[src/rtl/switch_ctrl_pkg.sv]
`default_nettype none
// +--------------------------------------------------------------------------+
// | switch_ctrl_pkg : shared types, defaults and width helper for the         |
// |                   switch_toggle_ctrl slice                                |
// | Revision 1.0                                                             |
// +--------------------------------------------------------------------------+
package switch_ctrl_pkg;

   typedef enum logic [0:0] {
      IDLE = 1'b0,
      HOLD = 1'b1
   } state_t;

   localparam int unsigned DEFAULT_NUM_REQ     = 4;
   localparam int unsigned DEFAULT_HOLD_CYCLES = 8;
   localparam int unsigned DEFAULT_CNT_W       = 8;

   // clog2 clamped to at least one bit so degenerate sizes still get a real vector
   function automatic int unsigned width_for(input int unsigned n);
      return (n <= 1) ? 1 : $clog2(n);
   endfunction

endpackage
`default_nettype wire

[src/rtl/rr_arbiter.sv]
`default_nettype none
// +--------------------------------------------------------------------------+
// | rr_arbiter : combinational round-robin pick, searching upward from        |
// |              rr_ptr with wrap; returns one-hot grant, index and valid     |
// | Revision 1.0                                                             |
// +--------------------------------------------------------------------------+
module rr_arbiter
   import switch_ctrl_pkg::*;
#(
   parameter int unsigned NUM_REQ = DEFAULT_NUM_REQ,
   parameter int unsigned PTR_W   = width_for(NUM_REQ)
) (
   input  logic [NUM_REQ-1:0] req,
   input  logic [PTR_W-1:0]   rr_ptr,
   input  logic               enable,
   output logic [NUM_REQ-1:0] grant,
   output logic [PTR_W-1:0]   grant_idx,
   output logic               valid
);

   logic [PTR_W:0]   sum;
   logic [PTR_W-1:0] idx;

   always_comb begin
      grant     = '0;
      grant_idx = '0;
      valid     = 1'b0;
      sum       = '0;
      idx       = '0;
      if (enable) begin
         for (int i = 0; i < int'(NUM_REQ); i++) begin
            sum = {1'b0, rr_ptr} + (PTR_W+1)'(i);
            if (sum >= (PTR_W+1)'(NUM_REQ)) begin
               sum = sum - (PTR_W+1)'(NUM_REQ);
            end
            idx = sum[PTR_W-1:0];
            if (!valid && req[idx]) begin
               valid      = 1'b1;
               grant[idx] = 1'b1;
               grant_idx  = idx;
            end
         end
      end
   end

endmodule
`default_nettype wire

[src/rtl/switch_toggle_ctrl.sv]
`default_nettype none
// +--------------------------------------------------------------------------+
// | switch_toggle_ctrl : round-robin toggle arbiter for one shared switch     |
// |                      with a minimum dwell after each toggle.              |
// |                      Optional macro SWITCH_FORCE_EN adds force_en/val.    |
// | Revision 1.0                                                             |
// +--------------------------------------------------------------------------+
module switch_toggle_ctrl
   import switch_ctrl_pkg::*;
#(
   parameter int unsigned NUM_REQ     = DEFAULT_NUM_REQ,
   parameter int unsigned HOLD_CYCLES = DEFAULT_HOLD_CYCLES,
   parameter int unsigned CNT_W       = DEFAULT_CNT_W
) (
   input  logic               clock,
   input  logic               reset,
`ifdef SWITCH_FORCE_EN
   input  logic               force_en,
   input  logic               force_val,
`endif
   input  logic [NUM_REQ-1:0] req,
   output logic [NUM_REQ-1:0] ack,
   output logic               switch,
   output logic               busy,
   output logic [CNT_W-1:0]   toggle_count
);

   localparam int unsigned     PTR_W       = width_for(NUM_REQ);
   localparam int unsigned     HOLD_W      = width_for(HOLD_CYCLES);
   localparam logic [HOLD_W-1:0] HOLD_RELOAD = HOLD_W'(HOLD_CYCLES - 1);
   localparam logic [PTR_W-1:0]  LAST_IDX    = PTR_W'(NUM_REQ - 1);

   state_t             state_q, state_d;
   logic [HOLD_W-1:0]  cnt_q, cnt_d;
   logic [PTR_W-1:0]   rr_ptr_q, rr_ptr_d;
   logic               switch_q, switch_d;
   logic [NUM_REQ-1:0] ack_q, ack_d;
   logic               busy_q, busy_d;
   logic [CNT_W-1:0]   toggle_count_q, toggle_count_d;

   logic               force_active;
   logic               force_value;
   logic [NUM_REQ-1:0] arb_grant;
   logic [PTR_W-1:0]   arb_idx;
   logic               arb_valid;

`ifdef SWITCH_FORCE_EN
   assign force_active = force_en;
   assign force_value  = force_val;
`else
   assign force_active = 1'b0;
   assign force_value  = 1'b0;
`endif

   // Arbiter is gated off in HOLD so req (even X) never reaches any output there
   rr_arbiter #(
      .NUM_REQ (NUM_REQ),
      .PTR_W   (PTR_W)
   ) u_rr_arbiter (
      .req       (req),
      .rr_ptr    (rr_ptr_q),
      .enable    ((state_q == IDLE) && !force_active),
      .grant     (arb_grant),
      .grant_idx (arb_idx),
      .valid     (arb_valid)
   );

   always_ff @(posedge clock or posedge reset) begin
      if (reset) begin
         state_q        <= IDLE;
         cnt_q          <= '0;
         rr_ptr_q       <= '0;
         switch_q       <= 1'b0;
         ack_q          <= '0;
         busy_q         <= 1'b0;
         toggle_count_q <= '0;
      end else begin
         state_q        <= state_d;
         cnt_q          <= cnt_d;
         rr_ptr_q       <= rr_ptr_d;
         switch_q       <= switch_d;
         ack_q          <= ack_d;
         busy_q         <= busy_d;
         toggle_count_q <= toggle_count_d;
      end
   end

   always_comb begin
      state_d = state_q;
      cnt_d   = cnt_q;
      if (force_active) begin
         state_d = IDLE;
         cnt_d   = '0;
      end else begin
         case (state_q)
            IDLE: begin
               if (arb_valid) begin
                  state_d = HOLD;
                  cnt_d   = HOLD_RELOAD;
               end
            end
            HOLD: begin
               if (cnt_q == '0) begin
                  state_d = IDLE;
               end else begin
                  cnt_d = cnt_q - HOLD_W'(1);
               end
            end
            default: state_d = IDLE;
         endcase
      end
   end

   always_comb begin
      switch_d       = switch_q;
      ack_d          = '0;
      busy_d         = (state_d == HOLD);
      toggle_count_d = toggle_count_q;
      rr_ptr_d       = rr_ptr_q;
      if (force_active) begin
         switch_d = force_value;
      end else if (arb_valid) begin
         switch_d       = ~switch_q;
         ack_d          = arb_grant;
         toggle_count_d = toggle_count_q + CNT_W'(1);
         rr_ptr_d       = (arb_idx == LAST_IDX) ? '0 : arb_idx + PTR_W'(1);
      end
   end

   assign ack          = ack_q;
   assign switch       = switch_q;
   assign busy         = busy_q;
   assign toggle_count = toggle_count_q;

endmodule
`default_nettype wire

[config.mk]
export PLATFORM = ihp-sg13g2
export DESIGN_NAME = switch_toggle_ctrl
export DESIGN_NICKNAME = d
export VERILOG_FILES = /design/src/rtl/switch_ctrl_pkg.sv /design/src/rtl/rr_arbiter.sv /design/src/rtl/switch_toggle_ctrl.sv
export SDC_FILE = /design/constraint.sdc
export NUM_CORES = 1
export LEC_CHECK = 0
export BUFFER_PORTS_ARGS = -buffer_cell sg13g2_buf_1
export CAP_MARGIN = 20
export CORE_AREA = 35 35 98 101
export CTS_BUF_LIST = sg13g2_buf_4
export DETAILED_ROUTE_END_ITERATION = 10
export DIE_AREA = 0 0 133 136
export PLACE_DENSITY = 0.67
export SLEW_MARGIN = 20
export SYNTH_ARGS = -nofsm -noshare
export SYNTH_HDL_FRONTEND = slang
export SYNTH_SLANG_ARGS = --single-unit
[constraint.sdc]
create_clock -name clock -period 2.15 [get_ports clock]
set_input_delay 0.1075 -clock clock [delete_from_list [all_inputs] [get_ports clock]]
set_output_delay 0.1075 -clock clock [all_outputs]
set_load 0.01 [all_outputs]
==> impl_metrics.env, run 1 <==
export IMPL_status="finished, final reports clean"
export IMPL_dpl_cell_count=119
export IMPL_synth_seq_area_share_pct=53.8
export IMPL_finalCoreUtilization_pct=50.4
export IMPL_finalCritPeriodShare_pct=42.9
export IMPL_core_area_sq_mm=0.00380
export IMPL_grt_antenna_before_repair=0
export IMPL_fin_skew_ns=0.00277
export IMPL_synth_net_count=104
export IMPL_pwr_density_cell_mw_per_mm2=644
export IMPL_taps=0
export IMPL_grt_pass1_wl_um=4820
export IMPL_irDropWorstVdd_mv=3.75
export IMPL_drive_gt1_share_pct=8.00
export IMPL_yosysWarnings=1
export IMPL_max_freq_mhz=1090
export IMPL_fin_nets=132
export IMPL_hold_viol=0
export IMPL_routed_wirelength_um=3190
export IMPL_port_buffer_count=19
export IMPL_row_count=16
export IMPL_crit_arrival_ns=0.99
export IMPL_grt_pass1_vias=763
export IMPL_grt_max_degree=9
export IMPL_cap_violations=0
export IMPL_clk_insertion_delay_late_ns=0.18
export IMPL_grt_overflow_total=0
export IMPL_p_leak_nw=125
export IMPL_diodes=0
export IMPL_max_slew_margin_pct=89.8
export IMPL_path_max_fanout=4
export IMPL_htreeDepth=2
export IMPL_cts_repair_resized=0
export IMPL_stdcell_count=125
export IMPL_post_cts_setup_buffers=0
export IMPL_postRouteAntennaNets=0
export IMPL_grt_setup_unrepaired="no"
export IMPL_cts_hold_buffers=0
export IMPL_cts_made_buffers=5
export IMPL_critPathCaptureType="register"
export IMPL_avgSynthCellArea_sq_um=17.7
export IMPL_wire_per_inst_um=25.5
export IMPL_crit_type="reg2reg"
export IMPL_syn_area_sq_mm=0.00173
export IMPL_power_mw=1.23
export IMPL_dieArea_sq_mm=0.0181
export IMPL_min_path_type="in2async"
export IMPL_die_h_um=136
export IMPL_whs_ns=0.213
export IMPL_period_minus_slack_ns=0.921
export IMPL_final_setup_viol_count=0
export IMPL_syn_to_final_growth_pct=10.7
export IMPL_syn_instance_count=98
export IMPL_dr_pass1_iters=4
export IMPL_synth_cell_types=25
export IMPL_pin_count=20
export IMPL_die_w_um=133
export IMPL_place_congestion=0.473
export IMPL_synth_seq_cells=19
export IMPL_viasPerCell=6.07
export IMPL_required_ns=2.22
export IMPL_tritoncts="built"
export IMPL_clock_sinks=19
export IMPL_cts_clk_slew_worst_paths_ns=0.04
export IMPL_slew_violations=0
export IMPL_cp_start_kind="register"
export IMPL_via_count=759
export IMPL_fin_tns_setup_ns=0
export IMPL_drc=0
export IMPL_start_util_pct=45.5
export IMPL_drv_fanout=0
export IMPL_clockBufferDepth=2
export IMPL_hpwl_um=2520
export IMPL_cts_root_buf="buf_4"
export IMPL_gr_usage_all_layers_pct=2.52
export IMPL_worstMarginPinSlew_ns=0.255
export IMPL_drt_iter0_drc=80
-- report_power, final --
| group | switching, mW | internal [mW] |
|---|---|---|
| Sequential | 0.0745 | 0.670 |
| Clock | 0.0720 | 0.0866 |
| Combinational | 0.192 | 0.139 |
| Total | 0.339 | 0.895 |
-- Yosys cell counts --
library cell  number  share of area, %
dfrbpq_1          19                54
a21oi_1            9               4.7
inv_1              9               2.8
o21ai_1            8               4.2
nand2_1            7               2.9
nor2_1             7               2.9
nand2b_1           5               2.6
xnor2_1            5               4.2
a22oi_1            4               2.5
xor2_1             4               3.4
and2_1             3               1.6
nor2b_1            2               1.0
nor3_1             2               1.0
nor4_2             2               2.5
or2_2              2               1.3
a21o_1             1              0.73
a221oi_1           1              0.84
and3_1             1              0.73
buf_1              1              0.42
buf_16             1               2.6
buf_4              1              0.84
nand3_1            1              0.52
nand4_1            1              0.63
nor2_2             1              0.63
or2_1              1              0.52
-- metal layers --
layer | track usage (%) | vias to the layer above | routed length (um)
Metal5 | 0 | - | 6
Metal3 | 4.06 | 21 | 1430
Metal4 | 0 | 2 | 76
Metal2 | 6.29 | 341 | 1680
Metal1 | - | 395 | -
-- placed cells by master, fill, tap and decap left out --
master / instances
buf_1: 24
dfrbpq_1: 19
inv_1: 10
a21oi_1: 9
o21ai_1: 8
nand2_1: 7
nor2_1: 7
xnor2_1: 5
nand2b_1: 5
buf_4: 5
xor2_1: 4
a22oi_1: 4
and2_1: 3
nor4_2: 2
nor3_1: 2
or2_2: 2
nor2b_1: 2
nor2_2: 1
nand3_1: 1
or2_1: 1
a21o_1: 1
a221oi_1: 1
and3_1: 1
nand4_1: 1
-- cells by family after synthesis --
family                 after synthesis  synth area share (%)
AND/OR/NAND/NOR                     35                  19.0
buffers and inverters               12                  6.71
flip-flops                          19                  53.8
AO/OA/AOI/OAI                       23                  13.0
XOR/XNOR                             9                  7.55
-- worst paths after layout --
kind,end,slack [ns],start,cells after the start
max,toggle_count[7],1.23,toggle_count[0],4
min,ack[1],0.21,reset,2
max reg2reg,toggle_count[7],1.23,toggle_count[0],4
min reg2reg,toggle_count[7],0.28,toggle_count[7],1
max in group asynchronous,toggle_count[0],1.65,reset,3
min in group clock,ack[1],0.22,req[1],4
-- state kept, by name, summed over array words and instances, names as in the netlist --
register      count
rr_ptr_q          2
cnt_q             3
switch            1
busy              1
toggle_count      8
ack               4
-- worst max-delay path, stage by stage (launching register included) --
cell and delay [ns]:
dfrbpq_1 0.22, nand2_1 0.10, nor4_2 0.21, nand4_1 0.17, xnor2_1 0.11
-- metrics by stage --
step                      instance area [sq um]  worst slack (ns)
final                                      1920              1.23
after global placement                     1840              1.18
after detailed placement                   1840              1.14
after global routing                       1920              1.13
after floorplan                            1730              1.27
after CTS                                  1920              1.22
-- final cells by class --
class	count	area (sq um)
Fill cell	223	1890
Sequential cell	19	931
Multi-Input combinational cell	67	684
Timing Repair Buffer	24	174
Clock buffer	5	72.6
Inverter	9	49.0
Clock inverter	1	5.44
No activity file was read; power rests on OpenSTA's default activity.
==> inputs of run 2 (changes only) <==
==> constraint.sdc (replaced) <==
create_clock -name clock -period 0.9 [get_ports clock]
set_input_delay 0.045 -clock clock [delete_from_list [all_inputs] [get_ports clock]]
set_output_delay 0.045 -clock clock [all_outputs]
set_load 0.01 [all_outputs]
==> run 2 against run 1 <==
  * Cell count grew 8.0%
  * Worst setup slack lost 1.2 ns
  * Critical path depth grew 1
  * Sequential cell count is the same
  * Die area is the same
  * Maximum frequency grew 7.3%
  * Core utilization grew 2.2 points
  * Cell area grew 4.4%
==> impl_metrics.env, run 2 (synthesis gave the netlist of run 1 again) <==
export IMPL_fin_nets=142
export IMPL_die_h_um=136
export IMPL_core_area_sq_mm=0.00380
export IMPL_required_ns=0.97
export IMPL_r2r_start="toggle_count[3]"
export IMPL_fill_cells=241
export IMPL_crit_type="reg2reg"
export IMPL_grt_pass1_wl_um=4690
export IMPL_slew_violations=0
export IMPL_finalCritPeriodShare_pct=95.4
export IMPL_taps=0
export IMPL_final_cell_mix="buf_1, dfrbpq_1, inv_1"
export IMPL_irDropWorstVdd_mv=20.2
export IMPL_metal2_usage_pct=5.73
export IMPL_cts_root_buf="buf_4"
export IMPL_grt_pass1_vias=752
export IMPL_max_slew_margin_pct=89.8
export IMPL_crit_arrival_ns=0.93
export IMPL_final_setup_viol_count=0
export IMPL_status="finished, final reports clean"
export IMPL_wl_metal3_um=1350
export IMPL_htreeDepth=2
export IMPL_cts_made_buffers=5
export IMPL_fin_skew_ns=0.00217
export IMPL_postRouteAntennaNets=0
export IMPL_grt_antenna_before_repair=0
export IMPL_drive_gt1_share_pct=11.1
export IMPL_critPathLaunch="toggle_count[3]"
export IMPL_p_leak_nw=118
export IMPL_hpwl_um=2440
export IMPL_start_util_pct=45.5
export IMPL_gr_usage_all_layers_pct=2.40
export IMPL_port_buffer_count=19
export IMPL_max_freq_mhz=1160
export IMPL_clk_insertion_delay_late_ns=0.18
export IMPL_hold_viol=0
export IMPL_path_max_fanout=3
export IMPL_cp_start_kind="register"
export IMPL_cts_hold_buffers=0
export IMPL_row_count=16
export IMPL_cts_clk_slew_worst_paths_ns=0.04
export IMPL_cap_violations=0
export IMPL_drv_fanout=0
export IMPL_viasPerCell=5.59
export IMPL_pin_count=20
export IMPL_drt_iter0_drc=61
export IMPL_tritoncts="built"
export IMPL_pwr_density_cell_mw_per_mm2=1500
export IMPL_diodes=0
export IMPL_setup_ws_ns=0.0412
export IMPL_period_minus_slack_ns=0.859
export IMPL_die_w_um=133
export IMPL_metal4_length_um=37
export IMPL_routed_wirelength_um=3030
export IMPL_worstMarginPinSlew_ns=0.255
export IMPL_final_common_cell="buf_1"
export IMPL_place_congestion=0.476
export IMPL_fin_tns_setup_ns=0
export IMPL_clock_sinks=19
export IMPL_dieArea_sq_mm=0.0181
export IMPL_metal3_usage_pct=4.06
export IMPL_min_path_type="in2async"
export IMPL_use_metal4_pct=0
export IMPL_syn_to_final_growth_pct=15.5
export IMPL_critPathCaptureType="register"
export IMPL_grt_busiest_layer="Metal2"
export IMPL_largest_reg_flops=8
export IMPL_via_count=754
export IMPL_place_ws_ns=0.0223
export IMPL_grt_max_degree=9
export IMPL_wire_per_inst_um=22.4
export IMPL_dr_pass1_iters=4
export IMPL_drc=0
export IMPL_clockBufferDepth=2
export IMPL_wl_metal2_um=1640
export IMPL_grt_overflow_total=0
-- run 2: changes by cell type in the layout (fill, tap and decap cells not counted), sizes merged --
cell and change:
buf +10
-- run 2: worst max-delay path, stage by stage (launching register included) --
cell,delay (ns)
dfrbpq_2,0.19
nand2_1,0.06
nor4_2,0.16
buf_2,0.13
nand3_1,0.10
xnor2_1,0.10
-- run 2: metal layers --
layer / share of wire, % / up-vias
Metal5: 0 / -
Metal2: 54 / 318
Metal4: 1.2 / 0
Metal1: - / 419
Metal3: 45 / 17
-- run 2: cell type report --
type	count	area, sq um	share of cell area, %
multi-input cells	67	688	34.4
flip-flops and latches	19	934	46.7
inverters	9	49.0	2.45
repair buffers	34	250	12.5
clock inverters	1	5.44	0.272
clock buffers	5	72.6	3.63
-- run 2: path summary, 6_finish.rpt --
path | cells after the start | slack [ns] | endpoint
setup / recovery | 5 | 0.04 | toggle_count[6]
hold / removal | 2 | 0.13 | rr_ptr_q[1]
setup reg to reg | 5 | 0.04 | toggle_count[6]
hold reg to reg | 1 | 0.28 | switch
max in group asynchronous | 3 | 0.47 | ack[1]
min in group clock | 4 | 0.19 | busy
-- run 2: through the flow --
stage / hold WS, ns / std cells / cell area (sq um) / util, % / power [mW]
3_5_place_dp: 0.268 / 127 / 1900 / 49.9 / 2.61
3_3_place_gp: 0.268 / 127 / 1900 / 49.9 / 2.59
6_report: 0.128 / 135 / 2000 / 52.6 / 2.99
2_1_floorplan: 0.147 / 98 / 1730 / - / 2.32
5_1_grt: 0.134 / 135 / 2000 / 52.6 / 3.18
4_1_cts: 0.134 / 133 / 1970 / 51.9 / 3.01
-- run 2: repair_timing --
item / in CTS / in global routing
gates resized for setup: 0 / 4
setup endpoints to repair: 0 / 4
endpoints found under the hold margin: 0 / 0
setup buffers: 0 / 2
-- run 2: where the power goes --
group	internal (mW)	switching [mW]
combinational	0.376	0.472
sequential	1.61	0.152
clock	0.207	0.179
total	2.19	0.803
==> inputs of run 3 (changes only) <==
--- a/config.mk
+++ b/config.mk
@@ -11,7 +11,7 @@
 export CTS_BUF_LIST = sg13g2_buf_4
 export DETAILED_ROUTE_END_ITERATION = 10
 export DIE_AREA = 0 0 133 136
-export PLACE_DENSITY = 0.67
+export PLACE_DENSITY_LB_ADDON = 0.12
 export SLEW_MARGIN = 20
 export SYNTH_ARGS = -nofsm -noshare
 export SYNTH_HDL_FRONTEND = slang
==> run 3 against run 2 <==
  * Sequential power barely moved
  * First-iteration DRC count shrank 6.6%
  * Count of clock-buffer cells in the layout unchanged
  * Combinational power down 3.9%
  * Via count is 0.40% lower
  * Hold slack improved by 0.010 ns
  * Sequential cell count stayed put
  * Register-to-register slack about the same
  * Cell count grew 0.74%
  * Total power decreased by 0.22%
  * Core utilization is 0.24 points higher
==> impl_metrics.env, run 3 (synthesis gave the netlist of run 1 again) <==
export IMPL_status="finished, final reports clean"
export IMPL_slew_violations=0
export IMPL_via_count=751
export IMPL_start_util_pct=45.5
export IMPL_required_ns=0.97
export IMPL_max_slew_margin_pct=89.5
export IMPL_gr_usage_all_layers_pct=2.49
export IMPL_critPathCaptureType="register"
export IMPL_largest_reg_flops=8
export IMPL_pwr_density_cell_mw_per_mm2=1490
export IMPL_cp_start_kind="register"
export IMPL_grt_overflow_total=0
export IMPL_worstMarginPinSlew_ns=0.263
export IMPL_tritoncts="built"
export IMPL_diodes=0
export IMPL_core_area_sq_mm=0.00380
export IMPL_drive_gt1_share_pct=11.8
export IMPL_fin_nets=143
export IMPL_min_path_type="in2async"
export IMPL_fin_skew_ns=0.00154
export IMPL_grt_setup_unrepaired="no"
export IMPL_viasPerCell=5.52
export IMPL_die_w_um=133
export IMPL_clock_sinks=19
export IMPL_dr_pass1_iters=5
export IMPL_grt_pass1_vias=744
export IMPL_port_buffer_count=19
export IMPL_grt_antenna_before_repair=0
export IMPL_hold_viol=0
export IMPL_cts_made_buffers=5
export IMPL_syn_to_final_growth_pct=16.0
export IMPL_finalCritPeriodShare_pct=93.9
export IMPL_grt_pass1_wl_um=4870
export IMPL_drt_iter0_drc=57
export IMPL_pin_count=20
export IMPL_period_minus_slack_ns=0.845
export IMPL_crit_type="reg2reg"
export IMPL_crit_arrival_ns=0.91
export IMPL_drv_fanout=0
export IMPL_clockPowerShare_pct=12.7
export IMPL_fill_cells=219
export IMPL_irDropWorstVdd_mv=18.6
export IMPL_p_sw_mw=0.798
export IMPL_cap_violations=0
export IMPL_finalCoreUtilization_pct=52.8
export IMPL_hpwl_um=2490
export IMPL_clk_insertion_delay_late_ns=0.18
export IMPL_seq_power_share_pct=60.0
export IMPL_fin_tns_setup_ns=0
export IMPL_cts_root_buf="buf_4"
export IMPL_power_internal_mw=2.19
export IMPL_final_common_cell="buf_1"
export IMPL_pwr_share_comb_pct=27.3
export IMPL_swShare_pct=26.7
export IMPL_routed_wirelength_um=3110
export IMPL_drc=0
export IMPL_place_congestion=0.481
export IMPL_dieArea_sq_mm=0.0181
export IMPL_htreeDepth=2
export IMPL_p_leak_nw=121
export IMPL_die_h_um=136
export IMPL_final_setup_viol_count=0
export IMPL_clockBufferDepth=2
export IMPL_max_freq_mhz=1180
export IMPL_taps=0
export IMPL_postRouteAntennaNets=0
export IMPL_final_cell_mix="buf_1, dfrbpq_1, inv_1"
export IMPL_path_max_fanout=6
export IMPL_wire_per_inst_um=22.9
export IMPL_cts_clk_slew_worst_paths_ns=0.04
export IMPL_row_count=16
export IMPL_grt_max_degree=9
-- run 3: cell count changes in the layout (fill, tap and decap cells not counted) --
cell,delta
buf_2,+1
-- run 3: area by class of cell --
class / count / area (sq um) / area share [%]
clock buffer: 5 / 72.6 / 3.61
clock inverter: 1 / 5.44 / 0.271
inverter: 9 / 49.0 / 2.44
multi-input combinational: 67 / 688 / 34.2
sequential: 19 / 934 / 46.5
timing repair buffer: 35 / 259 / 12.9
-- run 3: power groups by stage --
stage	sequential, mW	combinational (mW)	clock, mW
after floorplan	1.79	0.525	0
after global placement	1.79	0.828	0
after detailed placement	1.79	0.833	0
after CTS	1.78	0.842	0.395
after global routing	1.83	0.936	0.426
final	1.79	0.815	0.380
-- run 3: worst paths after layout --
path	startpoint	endpoint	slack, ns	cells after the start
hold / removal	reset	ack[3]	0.14	2
setup / recovery	busy	toggle_count[6]	0.06	4
setup reg to reg	busy	toggle_count[6]	0.06	4
max in group asynchronous	reset	toggle_count[1]	0.56	3
min in group clock	req[0]	busy	0.19	4
hold reg to reg	toggle_count[7]	toggle_count[7]	0.27	1
-- run 3: worst max-delay path, cell delays in order (launching register included) --
cell      delay [ns]
dfrbpq_1        0.23
nor4_2          0.18
buf_2           0.12
nand3_1         0.10
xnor2_1         0.10
-- run 3: metrics by stage --
step	instances	power [mW]	hold slack, ns	setup slack [ns]	cell area (sq um)
6_report	136	2.99	0.138	0.0550	2010
5_1_grt	136	3.19	0.143	0.00169	2010
4_1_cts	134	3.02	0.132	0.00900	1980
3_5_place_dp	128	2.63	0.269	0.0244	1910
3_3_place_gp	128	2.62	0.267	0.0552	1910
2_1_floorplan	98	2.32	0.147	0.0194	1730
-- run 3: metal layers --
| layer | global-route usage, % | wire length, um |
|---|---|---|
| Metal5 | 0 | 7 |
| Metal4 | 0 | 14 |
| Metal3 | 4.14 | 1470 |
| Metal2 | 6.01 | 1620 |
-- run 3: what timing repair did --
action,CTS,global route
endpoints found under the setup margin,0,3
setup buffers,0,2
hold buffers,0,0
gates resized for setup,0,4
